### config.mk
export PLATFORM = ihp-sg13g2
export DESIGN_NAME = control_sequencer
export DESIGN_NICKNAME = d
export VERILOG_FILES = /design/src/rtl/control_sequencer.sv
export SDC_FILE = /design/constraint.sdc
export NUM_CORES = 1
export LEC_CHECK = 0
export BUFFER_PORTS_ARGS = -buffer_cell sg13g2_buf_2
export CORE_MARGIN = 17
export CORE_UTILIZATION = 51
export DETAILED_ROUTE_END_ITERATION = 8
export GPL_TIMING_DRIVEN = 0
export MAX_ROUTING_LAYER = Metal4
export PLACE_DENSITY_LB_ADDON = 0.1
export SLEW_MARGIN = 20
export SYNTH_ARGS = -nofsm -noshare
export SYNTH_HDL_FRONTEND = slang
export SYNTH_SLANG_ARGS = --single-unit
### constraint.sdc
create_clock -name clock -period 3.09 [get_ports clock]
set_input_delay 0.1545 -clock clock [delete_from_list [all_inputs] [get_ports clock]]
set_output_delay 0.1545 -clock clock [all_outputs]
set_load 0.02 [all_outputs]
### src/rtl/control_sequencer.sv
// control_sequencer: hardwired Mini-SRC control unit (fetch T0-T2,
// execute T3-T6) decoding IR into datapath enables and selects.
//
// Ports:
//   clock, clear      rising-edge clock, async active-high reset
//   IR[31:0]          instruction (op 31:27, Ra 26:23, Rb 22:19, Rc 18:15)
//   Stop              halt request, honoured at instruction end
//   Rin/Rout[15:0]    one-hot GPR load enables / bus drivers
//   HIin..Yin         special register load enables
//   Zhighout..MDRout  special register bus drivers
//   Read, IncPC       memory read strobe, PC increment select
//   ALU_Control[4:0]  ALU operation code
//   Run, State[3:0]   sequencing flag, debug state code
module control_sequencer #(
  parameter logic [4:0] HALT_OP = 5'b11011
) (
  input  logic        clock,
  input  logic        clear,
  input  logic [31:0] IR,
  input  logic        Stop,
  output logic [15:0] Rin,
  output logic [15:0] Rout,
  output logic        HIin,
  output logic        LOin,
  output logic        Zin,
  output logic        PCin,
  output logic        MDRin,
  output logic        IRin,
  output logic        MARin,
  output logic        Yin,
  output logic        Zhighout,
  output logic        Zlowout,
  output logic        HIout,
  output logic        LOout,
  output logic        PCout,
  output logic        MDRout,
  output logic        Read,
  output logic        IncPC,
  output logic [4:0]  ALU_Control,
  output logic        Run,
  output logic [3:0]  State
);

  typedef enum logic [3:0] {
    S_IDLE = 4'd0,
    S_T0   = 4'd1,
    S_T1   = 4'd2,
    S_T2   = 4'd3,
    S_T3   = 4'd4,
    S_T4   = 4'd5,
    S_T5   = 4'd6,
    S_T6   = 4'd7,
    S_HALT = 4'd8
  } state_t;

  state_t state;
  logic   halt_lock;

  logic [4:0] op;
  logic [3:0] ra, rb, rc;
  logic       unused_ir;

  assign op = IR[31:27];
  assign ra = IR[26:23];
  assign rb = IR[22:19];
  assign rc = IR[18:15];
  assign unused_ir = ^IR[14:0];

  logic is_halt, is_alu, is_md, is_un;

  // HALT_OP wins if it is ever overridden onto an ALU code
  assign is_halt = (op == HALT_OP);
  assign is_alu = !is_halt && (op <= 5'b01010);
  assign is_md = !is_halt &&
    (op == 5'b01111 || op == 5'b10000);
  assign is_un = !is_halt &&
    (op == 5'b10001 || op == 5'b10010);

  // final execute state of the current instruction
  logic last;
  always_comb begin
    last = 1'b0;
    case (state)
      S_T3: last = !is_halt && !is_alu
                && !is_md && !is_un;
      S_T4: last = !is_alu && !is_md;
      S_T5: last = !is_md;
      S_T6: last = 1'b1;
      default: last = 1'b0;
    endcase
  end

  always_ff @(posedge clock or posedge clear) begin
    if (clear) begin
      state     <= S_IDLE;
      halt_lock <= 1'b0;
    end else begin
      case (state)
        S_IDLE: state <= S_T0;
        S_T0:   state <= S_T1;
        S_T1:   state <= S_T2;
        S_T2:   state <= S_T3;
        S_T3, S_T4, S_T5, S_T6: begin
          if (state == S_T3 && is_halt) begin
            state     <= S_HALT;
            halt_lock <= 1'b1;
          end else if (last) begin
            state <= Stop ? S_HALT : S_T0;
          end else begin
            state <= state_t'(state + 4'd1);
          end
        end
        S_HALT: begin
          // an opcode halt is sticky until clear
          if (!halt_lock && !Stop)
            state <= S_T0;
        end
        default: state <= S_IDLE;
      endcase
    end
  end

  function automatic logic [15:0] oh(
    input logic [3:0] r
  );
    return 16'd1 << r;
  endfunction

  // Moore decode of state and IR; clear forces IDLE
  // asynchronously so every output drops at once
  always_comb begin
    Rin         = '0;
    Rout        = '0;
    HIin        = 1'b0;
    LOin        = 1'b0;
    Zin         = 1'b0;
    PCin        = 1'b0;
    MDRin       = 1'b0;
    IRin        = 1'b0;
    MARin       = 1'b0;
    Yin         = 1'b0;
    Zhighout    = 1'b0;
    Zlowout     = 1'b0;
    HIout       = 1'b0;
    LOout       = 1'b0;
    PCout       = 1'b0;
    MDRout      = 1'b0;
    Read        = 1'b0;
    IncPC       = 1'b0;
    ALU_Control = '0;
    case (state)
      S_T0: begin
        PCout = 1'b1;
        MARin = 1'b1;
        IncPC = 1'b1;
        Zin   = 1'b1;
      end
      S_T1: begin
        Zlowout = 1'b1;
        PCin    = 1'b1;
        Read    = 1'b1;
        MDRin   = 1'b1;
      end
      S_T2: begin
        MDRout = 1'b1;
        IRin   = 1'b1;
      end
      S_T3: begin
        if (is_alu) begin
          Rout = oh(rb);
          Yin  = 1'b1;
        end else if (is_md) begin
          Rout = oh(ra);
          Yin  = 1'b1;
        end else if (is_un) begin
          Rout        = oh(rb);
          Zin         = 1'b1;
          ALU_Control = op;
        end
      end
      S_T4: begin
        if (is_alu) begin
          Rout        = oh(rc);
          Zin         = 1'b1;
          ALU_Control = op;
        end else if (is_md) begin
          Rout        = oh(rb);
          Zin         = 1'b1;
          ALU_Control = op;
        end else if (is_un) begin
          Zlowout = 1'b1;
          Rin     = oh(ra);
        end
      end
      S_T5: begin
        if (is_alu) begin
          Zlowout = 1'b1;
          Rin     = oh(ra);
        end else if (is_md) begin
          Zlowout = 1'b1;
          LOin    = 1'b1;
        end
      end
      S_T6: begin
        if (is_md) begin
          Zhighout = 1'b1;
          HIin     = 1'b1;
        end
      end
      default: ;
    endcase
  end

  assign Run = (state != S_IDLE) && (state != S_HALT);
  assign State = state;

endmodule

Word level (Yosys, flattened, before mapping)
Cells that the tools add are included.
- register bits after elaboration: 5
- output and inout bits: 58
- bits of input ports: 35
- logic and storage cells: 81
- $lt $le $gt $ge: 1
- muxes and demuxes: 37
- equality and inequality tests: 15
- reductions and logical operators: 22
- shifts and indexed selects: 3
- add/subtract/negate cells: 1
- operators by type and width (kind ; number):
    16-bit two-way mux ; 9
    16-bit one-hot mux with 2 select lines ; 2
    1-bit by 4-bit << shifter with 16-bit output, first input constant ; 3
    5-bit two-way mux ; 5
    4-bit one-hot mux with 6 select lines ; 1
    5-bit equality test, second input constant ; 4
    4-bit by 3-bit equality test with 1-bit output, second input constant ; 4
    4-bit two-way mux ; 4
    1-bit two-way mux ; 12
    1-bit logical AND ; 10
    5-bit one-hot mux with 2 select lines ; 1
    4-bit by 2-bit equality test with 1-bit output, second input constant ; 2
    1-bit zero test ; 6
    1-bit one-hot mux with 3 select lines ; 2
    5-bit by 4-bit equality test with 1-bit output, second input constant ; 1
    5-bit by 4-bit <= comparator with 1-bit output, second input constant ; 1
    4-bit by 1-bit adder with 4-bit output, second input constant ; 1
    4-bit by 1-bit equality test with 1-bit output, second input constant ; 1
    4-bit equality test, second input constant ; 1
    4-bit zero test ; 1
    4-bit != test, second input constant ; 1
    1-bit one-hot mux with 4 select lines ; 1
    4-bit nonzero test ; 1
    4-bit OR reduction ; 1
    3 further kinds ; 4

Logic depth before layout (Yosys ltp)
Gate-level depths: netlist of run 1.
- depth in word-level cells: 11
- depth in mapped cells: 8
- mapped depth without buffers: 6

Worst setup path before layout of run 1
No wires, ideal clock.
- kind: register -> output
- from: register state[1] (netlist: State[1])
- to: output ALU_Control[4]
- required time: 2935 ps
- slack: 1824 ps
- path buffers: 2
- arrival: 1111 ps
- stages on the path, launching flop included: 8
- cell sequence: dfrbpq_1 -> buf_4 -> nand2b_2 -> nand2b_1 -> buf_2 -> o21ai_1 -> a22oi_1 -> nor3_1
- longest elaborated chain between the ends: 2
- elaborated cells between the ends (all ways): 3
- classes of those cells: eq/ne: 2; mux: 1
- RTL lines (item ; RTL line ; text):
    start, declared ; 56 ; state_t state;
    start signal, assigned ; 108 ; state <= Stop ? S_HALT : S_T0;
    start signal, assigned ; 110 ; state <= state_t'(state + 4'd1);
    4-bit by 3-bit equality test with 1-bit output ; 151 ; case (state)
    5-bit one-hot mux with 2 select lines * ; 151 ;
    end, declared ; 39 ; output logic [4:0] ALU_Control,
Mark *: on every way between the ends. The rest lies on a longest branch, timed or not.

Worst setup path in the final report of run 1
Same ends and word-level chain as after synthesis.

==> results of run 1 <==
through the flow:
step                total power, mW  hold slack (ns)  cell area [um2]
floorplan                     0.407            0.267             2510
global placement              0.536            0.285             3190
detailed placement            0.551            0.287             3260
CTS                           0.609            0.235             3310
global route                  0.661            0.252             3310
finish                        0.609            0.240             3310
layout make-up:
type	count	area, um2	area share, %
multi-input cells	208	1990	60.2
repair buffers	84	744	22.5
flip-flops and latches	5	245	7.41
plain buffers	18	187	5.65
inverters	14	76.2	2.30
clock buffers	3	43.5	1.32
tie cells	2	14.5	0.439
clock inverters	1	5.44	0.165
worst max-delay path, stage by stage, from the launching register on:
cell and delay, ns:
dfrbpq_1 0.18, buf_4 0.08, buf_1 0.13, nand2b_2 0.16, nand2b_1 0.18, buf_2 0.13
buf_1 0.15, o21ai_1 0.15, a22oi_1 0.08, nor3_1 0.09, buf_2 0.12
cell usage after synthesis, drive strengths merged (8+ instances only):
cell type / n
inv: 14
buf: 18
o21ai: 21
nor2b: 16
nor3: 18
nand3: 9
and2: 9
nor2: 38
a22oi: 28
nand2: 15
a21oi: 8
nand2b: 19
sequential cells by signal, summed over array words and instances, names as in the netlist:
| register | flops |
|---|---|
| halt_lock | 1 |
| State | 4 |
worst paths after layout:
| check | slack [ns] | endpoint | startpoint | depth (start not counted) |
|---|---|---|---|---|
| setup / recovery | 1.30 | ALU_Control[4] | State[1] | 10 |
| hold / removal | 0.24 | State[3] | Stop | 4 |
| setup reg to reg | 1.77 | State[3] | State[1] | 8 |
| hold reg to reg | 0.29 | halt_lock | halt_lock | 1 |
| max in group asynchronous | 2.78 | State[0] | clear | 2 |
| min in group asynchronous | 0.29 | State[2] | clear | 2 |
layer usage:
layer   wire, um  vias up  part of all wire, %
Metal1         -     1034                    -
Metal2      4030      884                   54
Metal3      3080       67                   42
Metal4       286        0                  3.9
Metal5         0        -                    0
where the power goes:
group / total, mW / internal, mW / switching, mW
clock network: 0.0554 / 0.0363 / 0.0191
logic: 0.415 / 0.164 / 0.251
registers: 0.138 / 0.128 / 0.0101
kinds of logic after synthesis:
group | Yosys count | share of synthesized area [%]
DFF | 5 | 9.77
xor gates and xnor gates | 2 | 1.16
AOI/OAI and AO/OA | 66 | 27.5
and+or+nand+nor | 140 | 50.7
buffers and inverters | 32 | 10.5
other | 1 | 0.290
==> impl_metrics.toml, run 1 <==
[die]
tapCellCount = 0
start_util_pct = 53.0
coreArea_mm2 = 0.00474
rows = 18
die_width_um = 104
io_pins = 93
dieHeight_um = 104
die_area_mm2 = 0.0108

[placement]
post-place-ws_ns = 1.43
port_buffers = 74
gp_congestion = 0.600
dp_cells = 331
hpwl_um = 6130

[global_routing]
overflow = 0
grt.metal4_usage_pct = 0.409
metal3_usage_pct = 13.9
grt_pass1_wl_um = 11900
globalRoute.busiestLayer = "Metal2"
grt.total_usage_pct = 13.4
grtUsagemetal2_pct = 25.7
grt_pass1_vias = 1962
grt_max_degree = 9
antenna_found_initial = 0

[cells_and_area]
final_core_util_pct = 69.8
area_delta_synth_final_pct = 31.9
post_route_cells_drive_above_1_share_pct = 29.6
n_fill_cell = 282
num_antenna_cells = 0
most-common-layout-cells = "buf_2 (79), nor2_1 (34), a22oi_1 (28)"
nNetsFinal = 371
final_common_cell = "buf_2"
final_cells = 335

[synth]
synth_top_area_cell = "a22oi_1"
postSynthAreaPerCell_um2 = 10.2
syn_area_mm2 = 0.00251
synthesis.yosys.warnings = 1
ys_types = 34
synth_flop_cell = "dfrbpq_1"
yosys-top-cells-area = "a22oi_1 (12%), nor2_1 (9.8%), dfrbpq_1 (9.8%)"
synth_cells = 246
yosys.area.top_type_share_pct = 12.1
synth_seq_area_share_pct = 9.77
ys_ff_latch = 5

[clocking]
postCtsSetupBuffers = 0
cts_hold_buf = 0
htreeDepth = 1
cts_inserted_buffers = 3
cts_root_buffer = "buf_4"
cts_sinks = 5
clkLatencyLatePin_ns = 0.16
clk_path_buf_depth = 2
cts-resized-gates = 0
clk_pin_slew_ns = 0.03
cts_tree = "done"

[route]
vias = 1985
viasPerCell = 5.93
routedWlPerCell_um = 22.1
drt_iter0_drc = 118
drt_wl_total_um = 7400
drc = 0
drtAntennaViolNets = 0
dr.pass1.iters = 4

[sta]
period_share_pct = 57.8
tns_ns = 0
finalWorstSetupSlack_ns = 1.30
min_period_ns = 1.79
relSlewSlack_pct = 81.1
hold_violations = 0
fmax_ghz = 0.560
slew_violations = 0
tightestPinTransition_ns = 0.475
worst_clock_skew_ns = 0.00185
rsz0062_at_grt = "false"
fanout_violations = 0
setup_viol = 0

[setup_path]
critPathLaunchType = "flop"
crit_fanout = 8
critPathKind = "reg2out"
crit_path_end_kind = "output pin"
worstPathArrival_ns = 1.63
crit_required_ns = 2.94

[power_and_ir_drop]
ir_drop_mv = 3.01
p_per_area_mw_per_mm2 = 184
p_leak_nw = 104

[hold_path]
hold_class = "in2reg"

[job]
maxCapViolCount = 0

[outcome]
status = "finished clean"
No activity file was read; power rests on OpenSTA's default activity.
==> inputs of run 2 (changes only) <==
Settings changed: CORE_UTILIZATION 51 to 43.
Clock period 3.09 ns to 1.5 ns, I/O delays scaled along.
==> impl_metrics.toml, run 2 (same netlist as run 1, synthesis figures left out) <==
[die]
io_pins = 93
die_width_um = 110
rows = 19
coreArea_mm2 = 0.00545
start_util_pct = 46.0
tapCellCount = 0
dieHeight_um = 110
die_area_mm2 = 0.0122

[cells_and_area]
final_cells = 345
num_antenna_cells = 0
most-common-layout-cells = "buf_2 (85), nor2_1 (29), a22oi_1 (28)"
nNetsFinal = 381
largest_register_ffs = 4
final_common_cell = "buf_2"
area_delta_synth_final_pct = 39.1
post_route_cells_drive_above_1_share_pct = 35.4

[route]
routedWlPerCell_um = 22.6
wl_metal3_um = 3720
vias = 2076
dr.pass1.iters = 4
wl_metal4_um = 250
wl_metal2_um = 3820
drt_iter0_drc = 124
drt_wl_total_um = 7800
drtAntennaViolNets = 0
viasPerCell = 6.02
drc = 0

[sta]
fanout_violations = 0
setup_viol = 0
rsz0062_at_grt = "true"
fmax_ghz = 0.698
worst_clock_skew_ns = 0.000640
tns_ns = 0
period_share_pct = 95.5
relSlewSlack_pct = 80.3
slew_violations = 0
tightestPinTransition_ns = 0.495
min_period_ns = 1.43
hold_violations = 0

[global_routing]
antenna_found_initial = 0
grt_pass1_wl_um = 11800
overflow = 0
grt_max_degree = 9
grt_pass1_vias = 2059
grt.total_usage_pct = 11.5

[setup_path]
crit_path_end_kind = "output pin"
crit_fanout = 8
critPathKind = "reg2out"
critPathMaxStageDelay_ns = 0.17
critPathLaunchType = "flop"
worstPathArrival_ns = 1.36
cp_cell_sequence = "buf_2 -> buf_2 -> nor2b_2 -> nand2b_1 -> buf_2 -> nor2_1 -> a21o_1 -> a22oi_1 -> nor2_1 -> buf_2"
cp_slowest_cell = "dfrbpq_1"
crit_top_cell = "buf_2"
crit_required_ns = 1.42

[clocking]
clk_pin_slew_ns = 0.03
clkLatencyLatePin_ns = 0.16
cts_hold_buf = 0
cts_root_buffer = "buf_4"
clk_path_buf_depth = 2
cts_sinks = 5
cts_inserted_buffers = 3
cts_tree = "done"
htreeDepth = 1

[placement]
hpwl_um = 6220
port_buffers = 74
gp_congestion = 0.617
dp_cells = 331

[power_and_ir_drop]
p_leak_nw = 137
p_per_area_mw_per_mm2 = 391
p_total_mw = 1.36
ir_drop_mv = 2.74

[hold_path]
hold_class = "in2reg"

[job]
maxCapViolCount = 0

[outcome]
status = "finished clean"
-- run 2: report_power, final --
part	internal (mW)	switching (mW)	total (mW)
Clock	0.0747	0.0345	0.109
Sequential	0.269	0.0276	0.297
Combinational	0.411	0.547	0.958
Total	0.755	0.609	1.36
-- run 2: critical path: cells and delay by family, from the launching register on --
family          cells  cell delay (ns)
compound gates      2             0.20
buf+inv             4             0.41
simple gates        4             0.42
flops               1             0.17
-- run 2: layer usage --
layer,vias up,share of wire (%),GRT usage (%)
Metal3,71,48,13.9
Metal2,951,49,19.8
Metal5,-,0,-
Metal1,1054,-,-
Metal4,0,3.2,0
-- run 2: repair_timing --
| action | 4_1_cts | 5_1_grt |
|---|---|---|
| pin swaps | 2 | 2 |
| gates resized for setup | 6 | 21 |
| setup buffers | 8 | 3 |
| endpoints found under the setup margin | 19 | 20 |
-- run 2: layout make-up --
class,count,area (um2)
multi-input cells,208,2050
plain buffers,17,172
tie cells,2,14.5
flip-flops and latches,5,249
repair buffers,95,882
fillers,342,1960
clock buffers,3,43.5
clock inverters,1,5.44
inverters,14,76.2
-- run 2: worst paths after layout --
path | start | end | slack (ns) | depth (start not counted)
max | State[3] | ALU_Control[1] | 0.07 | 10
min | Stop | State[3] | 0.16 | 4
max reg2reg | State[2] | State[3] | 0.22 | 8
min reg2reg | halt_lock | halt_lock | 0.29 | 1
max in group asynchronous | clear | State[2] | 1.27 | 2
min in group asynchronous | clear | State[1] | 0.21 | 2
-- run 2: stage by stage --
step	area [um2]	hold slack (ns)	worst slack (ns)	util, %
3_5_place_dp	3260	0.282	0.00357	59.8
2_1_floorplan	2510	0.232	0.314	-
3_3_place_gp	3190	0.275	0.181	58.5
6_report	3490	0.160	0.0677	64.1
5_1_grt	3490	0.177	-0.0440	64.1
4_1_cts	3400	0.155	-0.0126	62.4
==> inputs of run 3 (changes only) <==
Settings changed: ABC_AREA set to 1, SKIP_LAST_GASP set to 1.
==> impl_metrics.toml, run 3 <==
[outcome]
status = "finished clean"

[setup_path]
reg2reg_slack_ns = 0.41
critPathTopFamily = "buffers and inverters"
critPathLaunchType = "input pin"
crit_path_end_kind = "output pin"
critPathMaxStageDelay_ns = 0.14
critPathKind = "in2out"
r2r-start = "State[0]"
crit_fanout = 8
timing.rr.end = "State[1]"
crit_required_ns = 1.42
cp-endpoint = "Rout[8]"
r2r_cells = 10
critPathLaunch = "IR[30]"
worstPathArrival_ns = 1.30
crit_buf_inv = 7
cp_cell_sequence = "buf_2 -> nor2_1 -> nand3b_1 -> nand2_2 -> buf_4 -> inv_4 -> buf_4 -> buf_4 -> buf_2 -> o21ai_1 -> nand2_1 -> o21ai_1 -> buf_2"
cp_slowest_cell = "nand3b_1"
cp_num_cells = 13

[clocking]
cts_inserted_buffers = 3
cts_tree = "done"
clk_path_buf_depth = 2
htreeDepth = 1
clk_pin_slew_ns = 0.03
cts_sinks = 5
cts_hold_buf = 0
clkLatencyLatePin_ns = 0.16
cts_root_buffer = "buf_4"

[sta]
period_share_pct = 91.6
rsz0062_at_grt = "false"
tightestPinTransition_ns = 0.311
worst_clock_skew_ns = 0.00195
fmax_ghz = 0.728
hold_ws_ns = 0.138
finalWorstSetupSlack_ns = 0.126
hold_violations = 0
slew_violations = 0
fanout_violations = 0
relSlewSlack_pct = 87.6
setup_viol = 0
min_period_ns = 1.37

[global_routing]
grt_max_degree = 9
antenna_found_initial = 0
grt_pass1_vias = 2065
overflow = 0
grt.total_usage_pct = 11.8
grt_pass1_wl_um = 12100

[power_and_ir_drop]
ir_drop_mv = 3.64
p_per_area_mw_per_mm2 = 349
p_leak_nw = 142

[synth]
synth_top_area_cell = "o21ai_1"
synthesis.yosys.warnings = 1
synth_cells = 269
synth_seq_area_share_pct = 9.80
postSynthAreaPerCell_um2 = 9.29
synth_flop_cell = "dfrbpq_1"
yosys-top-cells-area = "o21ai_1 (14%), nand2_1 (14%), dfrbpq_1 (9.8%)"
ys_ff_latch = 5
yosys.area.top_type_share_pct = 13.8
synth_most_common_cell = "nand2_1"
ys_types = 25
syn_area_mm2 = 0.00250
synth_commonest_cells = "nand2_1 (47), o21ai_1 (38), nor2_1 (31), inv_1 (26), buf_1 (22)"

[placement]
gp_congestion = 0.616
port_buffers = 67
post-place-ws_ns = -0.130
place_area_mm2 = 0.00325
hpwl_um = 6520

[hold_path]
hold_start = "Stop"
hold_class = "in2reg"

[cells_and_area]
post_route_cells_drive_above_1_share_pct = 25.4
final_cell_area_mm2 = 0.00338
largest_register_ffs = 4
area_delta_synth_final_pct = 35.1
nNetsFinal = 402
most-common-layout-cells = "buf_2 (72), nand2_1 (47), buf_1 (42)"
num_antenna_cells = 0
final_common_cell = "buf_2"

[route]
wl_metal4_um = 120
wl_metal2_um = 3900
drtAntennaViolNets = 0
drt_wl_total_um = 7700
routedWlPerCell_um = 21.0
dr.pass1.iters = 4
drt_iter0_drc = 150
viasPerCell = 5.80
wl_metal3_um = 3680
vias = 2121
drc = 0

[die]
dieHeight_um = 110
coreArea_mm2 = 0.00545
io_pins = 93
rows = 19
tapCellCount = 0
die_width_um = 110
die_area_mm2 = 0.0122
start_util_pct = 45.9

[job]
maxCapViolCount = 0
run 3: changes by cell type in the layout (fill, tap and decap cells not counted), sizes merged, moves of 14 or more:
cell    delta
inv       +15
nand2     +37
nand2b    -16
nand4     +14
nor4      +14
o21ai     +17
run 3: report_power, final:
part	switching (mW)	internal, mW
combinational	0.483	0.279
clock	0.0329	0.0746
sequential	0.0399	0.269
total	0.556	0.623
run 3: cell families (layout without fill, tap and decap cells):
family	after synthesis	count (layout)	share of synthesized area (%)
and+or+nand+nor	145	145	50.9
AOI/OAI and AO/OA	63	63	24.3
buffers and inverters	55	151	14.7
DFF	5	5	9.80
other	1	2	0.290
run 3: routing by layer:
metal	vias up	GRT usage [%]	share of wire, %
Metal5	-	-	0
Metal4	0	0	1.6
Metal3	31	13.9	48
Metal2	963	20.8	51
Metal1	1127	-	-
run 3: worst min-delay path by stage:
stage,cells after the start,to
CTS,3,State[3]
global route,3,State[3]
global placement,1,halt_lock
finish,3,State[3]
floorplan,2,State[3]
detailed placement,1,halt_lock
run 3: final cells by class:
cell class / instances / area (um2)
repair buffers: 92 / 807
inverters: 29 / 167
tie cells: 2 / 14.5
clock inverters: 1 / 5.44
fillers: 335 / 2070
flip-flops and latches: 5 / 245
multi-input cells: 208 / 1890
plain buffers: 26 / 209
clock buffers: 3 / 43.5
run 3: through the flow:
stage          std cells  setup TNS, ns  total power, mW  utilization, %
2_1_floorplan        270              0            0.781               -
3_3_place_gp         337              0             1.03            57.2
3_5_place_dp         355         -0.917             1.05            59.6
4_1_cts              361              0             1.17            60.9
5_1_grt              366              0             1.27            62.0
6_report             366              0             1.18            62.0
run 3: worst register-to-register path, stage by stage, from the launching register on:
cell	delay, ns
dfrbpq_1	0.23
nor2_1	0.13
nand2_1	0.11
nor2_1	0.08
nand2_1	0.06
nand2_1	0.04
nand2_1	0.08
nand2_2	0.05
inv_1	0.05
o21ai_1	0.05
nand3b_1	0.09
run 3: what timing repair did:
action                     in CTS  in global routing
setup buffers                   2                  5
resized for setup               3                  7
setup endpoints to repair       9                 16
pin swaps                       1                  3
